[config.mk]
export PLATFORM = asap7
export DESIGN_NAME = sw_pe_array_ctrl
export DESIGN_NICKNAME = d
export VERILOG_FILES = /design/src/rtl/sw_pe_array_ctrl.sv
export SDC_FILE = /design/constraint.sdc
export NUM_CORES = 1
export LEC_CHECK = 0
export BUFFER_PORTS_ARGS = -buffer_cell BUFx2_ASAP7_75t_R
export CAP_MARGIN = 15
export CORE_MARGIN = 1.5
export CORE_UTILIZATION = 37
export CORNER = TC
export DETAILED_ROUTE_END_ITERATION = 12
export GPL_ROUTABILITY_DRIVEN = 0
export GPL_TIMING_DRIVEN = 0
export PLACE_DENSITY = 0.66
export SLEW_MARGIN = 20
export SYNTH_ARGS = -nofsm -noshare
export SYNTH_HDL_FRONTEND = slang
export SYNTH_SLANG_ARGS = --single-unit
[constraint.sdc]
# times in ps, capacitances in fF
create_clock -name clk -period 289 [get_ports clk]
set_input_delay 57.8 -clock clk [delete_from_list [all_inputs] [get_ports clk]]
set_output_delay 57.8 -clock clk [all_outputs]
set_load 1 [all_outputs]
[src/rtl/sw_pe_array_ctrl.sv]
// Segment sequencer for the Smith-Waterman PE array: loads query segments, streams the target,
// spills/replays the last-PE boundary column and tracks the best score. Option: SW_ARRAY_POS_EN.
module sw_pe_array_ctrl #(
    parameter int NUM_PE     = 64,
    parameter int VEF_BIT    = 16,
    parameter int T_LEN_BIT  = 10,
    parameter int NUM_PE_LOG = 7
) (
    input  logic                     clk,
    input  logic                     rst_n,
    input  logic                     i_start,
    input  logic [T_LEN_BIT-1:0]     i_t_len,
    input  logic [VEF_BIT-1:0]       i_match,
    input  logic [VEF_BIT-1:0]       i_mismatch,
    input  logic [VEF_BIT-1:0]       i_minusAlpha,
    input  logic [VEF_BIT-1:0]       i_minusBeta,
    input  logic                     i_param_valid,
    output logic                     o_request_s,
    input  logic [NUM_PE*2-1:0]      i_s,
    input  logic [NUM_PE_LOG-1:0]    i_s_len,
    input  logic                     i_s_valid,
    input  logic                     i_s_last,
    output logic                     o_t_rd,
    output logic [T_LEN_BIT-1:0]     o_t_addr,
    input  logic [1:0]               i_t_data,
    output logic                     o_spill_rd,
    output logic [T_LEN_BIT-1:0]     o_spill_raddr,
    input  logic [2*VEF_BIT-1:0]     i_spill_rdata,
    output logic                     o_spill_wr,
    output logic [T_LEN_BIT-1:0]     o_spill_waddr,
    output logic [2*VEF_BIT-1:0]     o_spill_wdata,
    output logic                     o_pe_load,
    output logic [NUM_PE*2-1:0]      o_pe_s,
    output logic [NUM_PE_LOG-1:0]    o_pe_s_len,
    output logic [4*VEF_BIT-1:0]     o_pe_param,
    output logic [1:0]               o_pe_t,
    output logic [VEF_BIT-1:0]       o_pe_v_in,
    output logic [VEF_BIT-1:0]       o_pe_f_in,
    output logic                     o_pe_in_valid,
    input  logic [VEF_BIT-1:0]       i_pe_v_out,
    input  logic [VEF_BIT-1:0]       i_pe_f_out,
    input  logic [VEF_BIT-1:0]       i_pe_max,
    input  logic                     i_pe_out_valid,
`ifdef SW_ARRAY_POS_EN
    output logic [15:0]              o_max_seg,
    output logic [T_LEN_BIT-1:0]     o_max_col,
`endif
    output logic                     o_busy,
    output logic [VEF_BIT-1:0]       o_result,
    output logic                     o_valid
);

    typedef enum logic [2:0] {
        S_IDLE, S_LOAD_S, S_RUN, S_DRAIN, S_NEXT, S_DONE
    } state_t;

    state_t                  state_reg, state_next;
    logic [T_LEN_BIT-1:0]    t_len_reg;
    logic [NUM_PE*2-1:0]     s_reg;
    logic [NUM_PE_LOG-1:0]   s_len_reg;
    logic                    s_last_reg;
    logic [15:0]             seg_reg;
    logic [T_LEN_BIT-1:0]    rd_ptr_reg;
    logic [T_LEN_BIT-1:0]    wr_ptr_reg;
    logic [VEF_BIT-1:0]      max_reg;
    logic                    load_reg;
    logic                    in_valid_reg;
    logic                    capture;
    logic [VEF_BIT-1:0]      param_in  [4];
    logic [VEF_BIT-1:0]      param_reg [4];

    assign param_in[0] = i_match;
    assign param_in[1] = i_mismatch;
    assign param_in[2] = i_minusAlpha;
    assign param_in[3] = i_minusBeta;

    // Parameter 0 (match) lands in the MSBs of o_pe_param.
    generate
        for (genvar gi = 0; gi < 4; gi++) begin : g_param
            always_ff @(posedge clk or negedge rst_n) begin
                if (!rst_n) begin
                    param_reg[gi] <= '0;
                end else if (state_reg == S_IDLE && i_param_valid) begin
                    param_reg[gi] <= param_in[gi];
                end
            end
            assign o_pe_param[(3-gi)*VEF_BIT +: VEF_BIT] = param_reg[gi];
        end
    endgenerate

    assign capture = i_pe_out_valid && (state_reg == S_RUN || state_reg == S_DRAIN);

    always_comb begin
        state_next = state_reg;
        case (state_reg)
            S_IDLE:   if (i_start) state_next = (i_t_len == '0) ? S_DONE : S_LOAD_S;
            S_LOAD_S: if (i_s_valid) state_next = (i_s_len == '0) ? S_NEXT : S_RUN;
            S_RUN:    if (rd_ptr_reg == t_len_reg - T_LEN_BIT'(1)) state_next = S_DRAIN;
            S_DRAIN:  if (wr_ptr_reg == t_len_reg) state_next = S_NEXT;
            S_NEXT:   state_next = s_last_reg ? S_DONE : S_LOAD_S;
            S_DONE:   state_next = S_IDLE;
            default:  state_next = S_IDLE;
        endcase
    end

`ifdef SW_ARRAY_POS_EN
    logic [15:0]          max_seg_reg;
    logic [T_LEN_BIT-1:0] max_col_reg;

    always_ff @(posedge clk or negedge rst_n) begin
        if (!rst_n) begin
            max_seg_reg <= '0;
            max_col_reg <= '0;
        end else if (state_reg == S_IDLE && i_start) begin
            max_seg_reg <= '0;
            max_col_reg <= '0;
        end else if (capture && i_pe_max > max_reg) begin
            max_seg_reg <= seg_reg;
            max_col_reg <= wr_ptr_reg;
        end
    end

    assign o_max_seg = max_seg_reg;
    assign o_max_col = max_col_reg;
`endif

    always_ff @(posedge clk or negedge rst_n) begin
        if (!rst_n) begin
            state_reg    <= S_IDLE;
            t_len_reg    <= '0;
            s_reg        <= '0;
            s_len_reg    <= '0;
            s_last_reg   <= 1'b0;
            seg_reg      <= '0;
            rd_ptr_reg   <= '0;
            wr_ptr_reg   <= '0;
            max_reg      <= '0;
            load_reg     <= 1'b0;
            in_valid_reg <= 1'b0;
        end else begin
            state_reg    <= state_next;
            load_reg     <= 1'b0;
            in_valid_reg <= (state_reg == S_RUN);
            case (state_reg)
                S_IDLE: begin
                    if (i_start) begin
                        t_len_reg  <= i_t_len;
                        max_reg    <= '0;
                        seg_reg    <= '0;
                        rd_ptr_reg <= '0;
                        wr_ptr_reg <= '0;
                    end
                end
                S_LOAD_S: begin
                    if (i_s_valid) begin
                        s_reg      <= i_s;
                        s_len_reg  <= i_s_len;
                        s_last_reg <= i_s_last;
                        load_reg   <= (i_s_len != '0);
                    end
                end
                S_RUN: rd_ptr_reg <= rd_ptr_reg + T_LEN_BIT'(1);
                S_NEXT: begin
                    if (!s_last_reg) begin
                        seg_reg    <= seg_reg + 16'd1;
                        rd_ptr_reg <= '0;
                        wr_ptr_reg <= '0;
                    end
                end
                default: ;
            endcase
            // Column outputs arrive in order, so wr_ptr doubles as the drained-column count.
            if (capture) begin
                wr_ptr_reg <= wr_ptr_reg + T_LEN_BIT'(1);
                if (i_pe_max > max_reg) max_reg <= i_pe_max;
            end
        end
    end

    assign o_busy        = (state_reg != S_IDLE);
    assign o_request_s   = (state_reg == S_LOAD_S);
    assign o_t_rd        = (state_reg == S_RUN);
    assign o_t_addr      = o_t_rd ? rd_ptr_reg : '0;
    assign o_spill_rd    = (state_reg == S_RUN) && (seg_reg != '0);
    assign o_spill_raddr = o_spill_rd ? rd_ptr_reg : '0;
    // The final segment's boundary column is never replayed, so it is not stored.
    assign o_spill_wr    = capture && !s_last_reg;
    assign o_spill_waddr = o_spill_wr ? wr_ptr_reg : '0;
    assign o_spill_wdata = o_spill_wr ? {i_pe_v_out, i_pe_f_out} : '0;
    assign o_pe_load     = load_reg;
    assign o_pe_s        = s_reg;
    assign o_pe_s_len    = s_len_reg;
    assign o_pe_in_valid = in_valid_reg;
    assign o_pe_t        = in_valid_reg ? i_t_data : 2'b00;
    assign o_pe_v_in     = (in_valid_reg && seg_reg != '0) ? i_spill_rdata[2*VEF_BIT-1:VEF_BIT] : '0;
    assign o_pe_f_in     = (in_valid_reg && seg_reg != '0) ? i_spill_rdata[VEF_BIT-1:0] : '0;
    assign o_result      = max_reg;
    assign o_valid       = (state_reg == S_DONE);

endmodule

==> results.md, run 1 <==
* Worst setup margin at -95.0 ps
* Dpl ws at -79.8 ps
* Max-cap violation count at 0
* Fillers at 2652
* Drt total wl at just under 7 mm
* Fmax at ~2600 MHz
* CTS tree: done
* Most frequent cells after synthesis: DFFASRHQNx1, INVx1, AO21x1, AND3x1, NOR2x1
* Mean Syn Cell Area at about 0.14 um^2
* Fin cells at 2809
* Worst Skew at between 7 and 8 ps
* Global-route wire length before repair at about 9.7 mm
* Total Routing Usage GR at between 10% and 20%
* #FFs+latches synth at 267
* Count leader, synth: DFFASRHQNx1
* Worst-Margin Slew at approximately 200 ps
* Fraction of layout cells with a size suffix above 1 at 46.8%
* Failing checks: negative setup slack
* Compound-Gate Fraction of Synth Area at between 15 and 20%
* Max reg flops at roughly 130
* Row cnt at 85
* Crit-path cells: AND4x1 > AND5x2 > AO21x2 > BUFx6f > NOR2x1 > BUFx3
* Top cell type's share of synthesized area at between 50% and 60%
* N_diodes at 0
* Hold crit path type: input pin to flip-flop
* # nets final at slightly below 3000
* PD cells at 21600 nW/um^2
* CP max stage cell: DFFASRHQNx1
* Synth area leader: DFFASRHQNx1
* Area growth syn-to-layout at 56.8%
* Crit path required time at 231 ps
* Iter 0 DRT Violations at 367
* Post-synth cell types at 39
* Dpl cells at approximately 2500
* I/O Pins at between 600 and 700
* CP startpoint kind: flip-flop
* Adder-cell share of the synthesized area at 0.130%
* Final max-slew violation count at 0
* CTS clk-pin slew, worst paths at approximately 16 ps
* Fin crit share at 133%
* PnR Total Power at between 6 and 7 mW
* Largest net degree at the start of global routing at 80
* CTS Buf Count at 17
* DRC Markers at 0
* Die area at around 690 um^2
* DP Area at around 260 um^2
* Post-Layout Inst Area at between 300 and 400 um^2
* Asr flop ratio synth at between 90% and 100%
* Largest cells by area after synthesis: DFFASRHQNx1, AO21x1, AND3x1
* Post-Syn Instances at around 1500
* CP peak stage delay at about 67 ps
* Sink Count at around 270
* Yosys warns at 1
* Final setup vio count at 340
* DR pass1 iterations at 5
* Max IR drop VDD at between 6 and 7 mV
* Port bufs at between 600 and 700
* Primary FF master, synth: DFFASRHQNx1
* Max Root-Sink Buffers at 3
* DRT antenna net count at 0
* Worst Setup Path Type: flip-flop to output port
* Drt via density at 6.73
* RSZ-0062 raised after global routing: true
* Layout Utilization at ~60%
* Vias at about 19000
* CTS root buf: BUFx8
* Core area at approximately 530 um^2
* Sequential fraction of the synthesis area at around half
* Final HPWL DP at just over 5 mm
* DIE WIDTH at about 26 um
* Xor/xnor share of the synthesized area at ~2.7%
* Vias in the first global route at about 17000
* Routed length per instance at 2.45 um
* Initial Util at a little under two fifths
* CP endpoint kind: output port
* H-tree depth at 1
* Status: finished, violations left
* Synthesized cell area at ~200 um^2
* Vert. Die Dim at 26.3 um
* Simple-gate share of the synthesized area at between 20% and 30%
* LEAKAGE at roughly 280 nW
* Data arrival, critical path at ~330 ps
* Clock Latency Late Sink at 85 ps
* Crit-path max FO at 5
* Gr ovfl total at 0
* Min Tclk post-route at between 300 and 400 ps
* Largest family of logic cells by synthesized area: simple AND/OR/NAND/NOR gates
* Slew headroom at 36.1%
* Hold Fails Final Rpt at 0
==> repair_timing <==
| item | CTS | global route |
|---|---|---|
| hold endpoints to repair | 151 | 16 |
| gates resized for setup | 209 | 341 |
| gates cloned | 12 | 31 |
| pin swaps | 51 | 118 |
| hold buffers | 104 | 16 |
| setup endpoints to repair | 270 | 347 |
| setup buffers | 64 | 54 |
==> report_power, final <==
group / switching, mW / leakage (nW) / internal [mW]
clock network: 0.400 / 9.85 / 0.438
logic: 1.78 / 227 / 2.27
registers: 0.266 / 44.1 / 1.68
total: 2.45 / 281 / 4.39
==> cells by family after synthesis <==
kind of cell | after synthesis
other | 1
adders and majority gates | 2
buffers and inverters | 357
xor gates and xnor gates | 34
and+or+nand+nor | 452
AOI/OAI and AO/OA | 344
DFF | 267
==> area by class of cell <==
type	instances	area [um^2]	area share, %
Tap cell	170	4.96	1.57
Multi-Input combinational cell	832	85.5	27.1
Tie cell	267	11.7	3.70
Sequential cell	267	101	32.1
Inverter	255	11.4	3.60
Timing Repair Buffer	894	79.3	25.1
Clock inverter	7	0.627	0.199
Buffer	96	15.2	4.81
Clock buffer	21	5.83	1.85
==> path summary, 6_finish.rpt <==
kind                                   start                to  slack [ps]  depth (start not counted)
max in group asynchronous              rst_n    o_pe_param[42]         104                          6
worst max-delay path             seg_reg[15]  o_spill_raddr[3]         -95                          6
worst min register to register    o_pe_s[79]        o_pe_s[79]          68                          2
worst max register to register  state_reg[1]       seg_reg[11]         -43                         10
worst min-delay path                 i_s[27]        o_pe_s[27]           4                          3
min in group asynchronous              rst_n        o_pe_s[12]          17                          4
==> metal layers <==
| metal | vias up | track usage [%] | routed length [um] |
|---|---|---|---|
| M6 | 0 | 0 | 0 |
| M1 | 6828 | - | - |
| M5 | 4 | 4.08 | 454 |
| M3 | 1542 | 20.8 | 3180 |
| M7 | - | 0 | 0 |
| M4 | 393 | 5.36 | 899 |
| M2 | 10100 | 23.3 | 2360 |
==> metrics by stage <==
stage	TNS, ps	hold WS [ps]
final	-11742	4.27
after global placement	-74966	69.0
after detailed placement	-7270	64.8
after global routing	-14409	-0.0376
after floorplan	-543	36.6
after CTS	-11671	0.0600
==> cells in the final DEF, fill, tap and decap left out, drive strengths merged, types with 8 or more instances in the layout <==
master	n
AND2	40
AND3	224
AND4	8
AO21	233
AO211	16
BUF	1011
DFFASRHQN	267
INV	262
NAND2	25
NOR2	99
OA21	40
OA211	9
OAI21	18
OR2	8
OR3	22
OR4	14
TIEHI	267
XNOR2	11
XOR2	23
==> worst max-delay path, delay by kind of cell (launching register included) <==
kind                   cells  cell delay, ps
AO/OA/AOI/OAI              1              31
buffers and inverters      2              46
flip-flops                 1              67
AND/OR/NAND/NOR            3              95
(Power assumes the default switching activity.)
==> run 2, diff against run 1 <==
--- a/config.mk
+++ b/config.mk
@@ -15,3 +15,2 @@
 export GPL_TIMING_DRIVEN = 0
-export PLACE_DENSITY = 0.66
 export SLEW_MARGIN = 20
==> constraint.sdc (replaced) <==
# times in ps, capacitances in fF
create_clock -name clk -period 490 [get_ports clk]
set_input_delay 49 -clock clk [delete_from_list [all_inputs] [get_ports clk]]
set_output_delay 49 -clock clk [all_outputs]
set_load 1 [all_outputs]
==> results.md, run 2 (synthesis gave the netlist of run 1 again) <==
* Most Frequent Cell on Critical Path: BUFx2
* Final max-slew violation count at 0 (unchanged)
* Core area at 534 um^2 (unchanged)
* DRT antenna net count at 0 (unchanged)
* Drt via density at 6.66 (-0.98%)
* CTS root buf: BUFx8
* Setup repair bufs after CTS at 0 (-100%)
* Hold crit path type: input pin to flip-flop
* Cells on worst reg2reg path at 7 (-3)
* Crit-path cells: INVx1 > OR3x1 > BUFx2 > INVx1 > BUFx2 > AND2x2 > BUFx2
* # nets final at 2960 (+1.1%)
* Crit path required time at 441 ps (+210 ps)
* Fmax at between 2000 and 2500 MHz
* Vert. Die Dim at 26.3 um (unchanged)
* I/O Pins at 617 (unchanged)
* Final HPWL DP at 5.17 mm (+2.9%)
* PnR Total Power at 3.43 mW (-50%)
* Setup tns final at 0 ps (+11742 ps)
* CP max stage cell: DFFASRHQNx1
* Max IR drop VDD at 3.46 mV (-45%)
* Row cnt at 85 (unchanged)
* Clock Latency Late Sink at 89 ps (+4 ps)
* Slew headroom at 46.9% (+11 points)
* Vias in the first global route at 17400 (+4.2%)
* RSZ-0062 raised after global routing: false
* Data arrival, critical path at 392 ps (+66 ps)
* Max-cap violation count at 0 (unchanged)
* Drt total wl at 6.70 mm (-2.8%)
* Dpl ws at 125 ps (+205 ps)
* Crit path depth at 7 (+1)
* Buf/Inv on CP at 5 (+3)
* CTS Buf Count at 17 (unchanged)
* Port bufs at 616 (unchanged)
* LEAKAGE at 214 nW (-24%)
* Sequential Power Share at 33.3% (+4.8 points)
* Final setup vio count at 0 (-100%)
* Largest net degree at the start of global routing at 79 (-1.3%)
* Switching share of power at 37.7% (+1.9 points)
* DRC Markers at 0 (unchanged)
* Worst Setup Path Type: flip-flop to output port
* N_diodes at 0 (unchanged)
* Most frequent cells in the layout: BUFx2, DFFASRHQNx1, TIEHIx1
* Initial Util at 37.7% (unchanged)
* Comb pwr share at 52.0% (-7.2 points)
* Layout Utilization at 54.9% (-4.2 points)
* Status: finished, final reports clean
* Max reg flops at 128 (unchanged)
* Area growth syn-to-layout at 45.6%
* Iter 0 DRT Violations at 352 (-4.1%)
* Hold_buf cts at 299 (+190%)
* Fin crit share at between 80% and 90%
* Crit-path max FO at 11 (+6)
* PD cells at 11700 nW/um^2 (-46%)
* Fraction of layout cells with a size suffix above 1 at 45.1% (-1.7 points)
* P_sw at 1.29 mW (-47%)
* M4 wire length at 869 um (-3.3%)
* Global-route wire length before repair at 9.97 mm (+3.0%)
* Dpl cells at 2512 (unchanged)
* Sink Count at 267 (unchanged)
* Clock Power Share at 14.7% (+2.4 points)
* CTS tree: done
* Critical path's top delay family: buffers and inverters
* CTS clk-pin slew, worst paths at 16 ps (about the same)
* CP endpoint kind: output port
* Worst-Margin Slew at 170 ps (-34.7 ps)
* Cell depth of the worst hold path at 4 (+1)
* CP peak stage delay at 76 ps (+9 ps)
* Routed length per instance at 2.36 um (-3.9%)
* R2r setup slk at 121 ps (+163 ps)
* Total internal power at 2.14 mW (-51%)
* M2 WL at 2.41 mm (+2.0%)
* Total Routing Usage GR at 11.1% (+0.30 points)
* Worst Skew at 8.13 ps (+0.648 ps)
* CP startpoint kind: flip-flop
* M3 WL post-DR at 2.97 mm (-6.5%)
* DIE WIDTH at 26.3 um (unchanged)
* Hold Fails Final Rpt at 0 (unchanged)
* Commonest non-fill, non-tap cell in the layout: BUFx2
* Max Root-Sink Buffers at 3 (unchanged)
* Worst setup margin at 49.2 ps (+144 ps)
* H-tree depth at 1 (unchanged)
* Fin cells at 2843 (+1.2%)
* Min Tclk post-route at 441 ps
* Gr ovfl total at 0 (unchanged)
* Die area at 693 um^2 (unchanged)
* Vias at 18900 (+0.22%)
* DR pass1 iterations at 4 (-1)
[run 2: cell types whose count changed in the layout (fill, tap and decap cells not counted), sizes merged]
| cell | delta |
|---|---|
| BUF | +34 |
| INV | -1 |
| CKINVDC | +1 |
[run 2: tightest hold or removal path: cells and delay by family]
kind / cells / cell delay, ps
AO/OA/AOI/OAI: 1 / 17
buffers and inverters: 2 / 32
AND/OR/NAND/NOR: 1 / 14
[run 2: layout make-up]
type                       instances  area [um^2]
fill                            2923          241
sequential                       267          101
multi-input combinational        832         81.3
timing repair buffer             920         68.4
tie                              267         11.7
inverter                         255         11.2
buffer                           102         7.60
clock buffer                      23         5.92
tap                              170         4.96
clock inverter                     7        0.919
[run 2: power by group through the flow]
stage	clock network [mW]	logic (mW)	registers [mW]
after floorplan	0	1.19	1.14
after global placement	0	1.73	1.16
after detailed placement	0	1.74	1.16
after CTS	0.512	1.79	1.15
after global routing	0.531	1.88	1.16
final	0.505	1.78	1.15
[run 2: through the flow]
step / hold slack (ps) / cell area, um^2
final: 7.64 / 293
after global routing: 2.35 / 293
after CTS: 0.874 / 293
after detailed placement: 66.2 / 264
after global placement: 69.7 / 263
after floorplan: 27.8 / 213
[run 2: path summary, 6_finish.rpt]
path                               from              to
min reg2reg                  o_pe_s[45]      o_pe_s[45]
max in group asynchronous         rst_n      o_pe_s[16]
min                            i_s[102]     o_pe_s[102]
min in group asynchronous         rst_n  o_pe_param[62]
max reg2reg                o_result[11]     o_result[7]
max                        state_reg[0]     o_t_addr[5]
[run 2: routing by layer]
| metal | GRT usage (%) | share of wire (%) | vias up |
|---|---|---|---|
| M1 | - | - | 6894 |
| M2 | 25.4 | 36 | 10100 |
| M3 | 20.8 | 44 | 1535 |
| M4 | 4.54 | 13 | 406 |
| M5 | 4.25 | 6.7 | 0 |
| M6 | 0 | 0 | 0 |
| M7 | 0 | 0 | - |
==> run 3, diff against run 2 <==
Settings changed: CELL_PAD_IN_SITES_DETAIL_PLACEMENT set to 1, CELL_PAD_IN_SITES_GLOBAL_PLACEMENT set to 1, PLACE_DENSITY_LB_ADDON set to 0.1.
==> results.md, run 3 (synthesis gave the netlist of run 1 again) <==
* Sequential Power Share at 33.3% (about the same)
* CP endpoint kind: output port
* Comb pwr share at 52.1% (about the same)
* R2r setup slk at 119 ps (-2 ps)
* Final setup vio count at 0 (unchanged)
* Commonest non-fill, non-tap cell in the layout: BUFx2
* Max Root-Sink Buffers at 3 (unchanged)
* Worst Skew at 7.79 ps (-0.344 ps)
* RR Endpoint: o_result[12]
* Final HPWL DP at 5.52 mm (+6.8%)
* H-tree depth at 1 (unchanged)
* CTS clk-pin slew, worst paths at 18 ps (about the same)
* DRC Markers at 0 (unchanged)
* Most frequent cells in the layout: BUFx2, DFFASRHQNx1, TIEHIx1
* Vias at 18900 (-0.16%)
* P_sw at 1.31 mW (+1.1%)
* Worst Setup EP: o_t_addr[9]
* Initial Util at 37.7% (unchanged)
* Die area at 693 um^2 (unchanged)
* Routed length per instance at 2.61 um (+11%)
* Row cnt at 85 (unchanged)
* Worst setup path start: state_reg[0]
* Sink Count at 267 (unchanged)
* Multi-input gate area at 81.3 um^2 (unchanged)
* Cells on worst reg2reg path at 7 (unchanged)
* Max-cap violation count at 0 (unchanged)
* Total internal power at 2.15 mW (+0.61%)
* Hold Fails Final Rpt at 0 (unchanged)
* Worst-Margin Slew at 182 ps (+12.0 ps)
* Global-route wire length before repair at 10.7 mm (+7.8%)
* CP peak stage delay at 76 ps (about the same)
* Final max-slew violation count at 0 (unchanged)
* Core area at 534 um^2 (unchanged)
* Iter 0 DRT Violations at 389 (+11%)
* Fraction of layout cells with a size suffix above 1 at 44.5% (-0.62 points)
* CTS root buf: BUFx8
* Worst Setup Path Type: flip-flop to output port
* Critical path's top delay family: buffers and inverters
* Data arrival, critical path at 393 ps (about the same)
* Dpl cells at 2512 (unchanged)
* Area growth syn-to-layout at 44.4%
* Crit path required time at 441 ps (about the same)
* Post-Layout Inst Area at 291 um^2 (-0.79%)
* Dpl ws at 124 ps (-1.39 ps)
* Clock Power Share at 14.7% (about the same)
* DP Area at 264 um^2 (unchanged)
* FF+latch area at 101 um^2 (unchanged)
* Vias in the first global route at 18100 (+3.9%)
* Fillers at 4085 (+40%)
* Fin crit share at 90.2% (+0.24 points)
* RSZ-0062 raised after global routing: false
* Slew headroom at 43.2% (-3.8 points)
* Gr ovfl total at 0 (unchanged)
* CP startpoint kind: flip-flop
* CP max stage cell: DFFASRHQNx1
* Vert. Die Dim at 26.3 um (unchanged)
* Drt total wl at 7.34 mm (+9.5%)
* N_diodes at 0 (unchanged)
* DR pass1 iterations at 5 (+1)
* Crit-path max FO at 11 (unchanged)
* Port bufs at 616 (unchanged)
* Fmax at 2260 MHz (-0.26%)
* Setup repair bufs after CTS at 0 (unchanged)
* CTS tree: done
* CTS Buf Count at 17 (unchanged)
* LEAKAGE at 212 nW (-0.94%)
* Hold crit path type: input pin to flip-flop
* Fin cells at 2813 (-1.1%)
* Worst setup margin at 48.0 ps (-1.17 ps)
* Max reg flops at 128 (unchanged)
* Switching share of power at 37.8% (+0.12 points)
* Largest net degree at the start of global routing at 84 (+6.3%)
* # nets final at 2931 (-0.98%)
* Total Routing Usage GR at 12.2% (+1.0 points)
* DIE WIDTH at 26.3 um (unchanged)
* Clock Latency Late Sink at 85 ps (-4 ps)
* Crit-path cells: INVx1 > OR3x1 > BUFx2 > INVx1 > BUFx2 > AND2x2 > BUFx2
* Launch point of the worst reg-to-reg path: o_result[11]
* Max IR drop VDD at 3.20 mV (-7.5%)
* Post-cts gate resize count at 0
* Min Tclk post-route at 442 ps (+1.17 ps)
* Buf/Inv on CP at 5 (unchanged)
* DRT antenna net count at 0 (unchanged)
* I/O Pins at 617 (unchanged)
* Drt via density at 6.72 (+0.90%)
* PD cells at 11900 nW/um^2 (+1.6%)
* Most Frequent Cell on Critical Path: BUFx2
* Status: finished, final reports clean
* Crit path depth at 7 (unchanged)
-- run 3: what timing repair did --
action                                  CTS  global route
hold buffers                            261            11
endpoints found under the hold margin   247            12
endpoints found under the setup margin    0             0
-- run 3: layer usage --
layer	wire (um)	track usage [%]	vias up
M7	0	0	-
M6	0	0	0
M5	465	4.30	0
M4	956	5.89	393
M3	3380	23.7	1427
M2	2540	26.0	10200
M1	-	-	6835
-- run 3: area by class of cell --
type | instances | share of cell area [%]
tap | 170 | 1.70
clock inverter | 3 | 0.0902
inverter | 255 | 3.84
timing repair buffer | 891 | 22.7
clock buffer | 26 | 2.23
tie | 267 | 4.02
sequential | 267 | 34.8
buffer | 102 | 2.61
multi-input combinational | 832 | 28.0
-- run 3: per-stage QoR --
step | power [mW] | hold WS (ps) | util, % | setup TNS, ps
finish | 3.46 | 3.61 | 54.4 | 0
global route | 3.59 | -0.192 | 54.4 | 0
CTS | 3.46 | 0.0172 | 54.3 | 0
detailed placement | 2.92 | 56.3 | 49.5 | 0
global placement | 2.89 | 69.4 | 49.2 | -16808
floorplan | 2.33 | 27.8 | - | 0
-- run 3: power groups by stage --
stage / combinational [mW] / sequential (mW) / clock (mW)
2_1_floorplan: 1.19 / 1.14 / 0
3_3_place_gp: 1.73 / 1.16 / 0
3_5_place_dp: 1.75 / 1.16 / 0
4_1_cts: 1.80 / 1.15 / 0.514
5_1_grt: 1.90 / 1.17 / 0.530
6_report: 1.80 / 1.15 / 0.508
-- run 3: worst min-delay path by stage --
stage / startpoint / to / slack (ps) / depth (start not counted)
finish: i_minusBeta[6] / o_pe_param[6] / 4 / 3
CTS: i_match[11] / o_pe_param[59] / 0.02 / 3
floorplan: rst_n / o_pe_in_valid / 28 / 0
global placement: rd_ptr_reg[9] / rd_ptr_reg[9] / 69 / 1
global route: i_minusAlpha[15] / o_pe_param[31] / -0.2 / 3
detailed placement: rst_n / rd_ptr_reg[3] / 56 / 1
-- run 3: worst reg2reg max path, stage by stage, from the launching register on --
cell and delay, ps:
DFFASRHQNx1 72, XOR2x2 42, OA211x2 28, AO221x1 28, AOI221x1 66, AOI21x1 58, BUFx6f 35, OA21x2 25
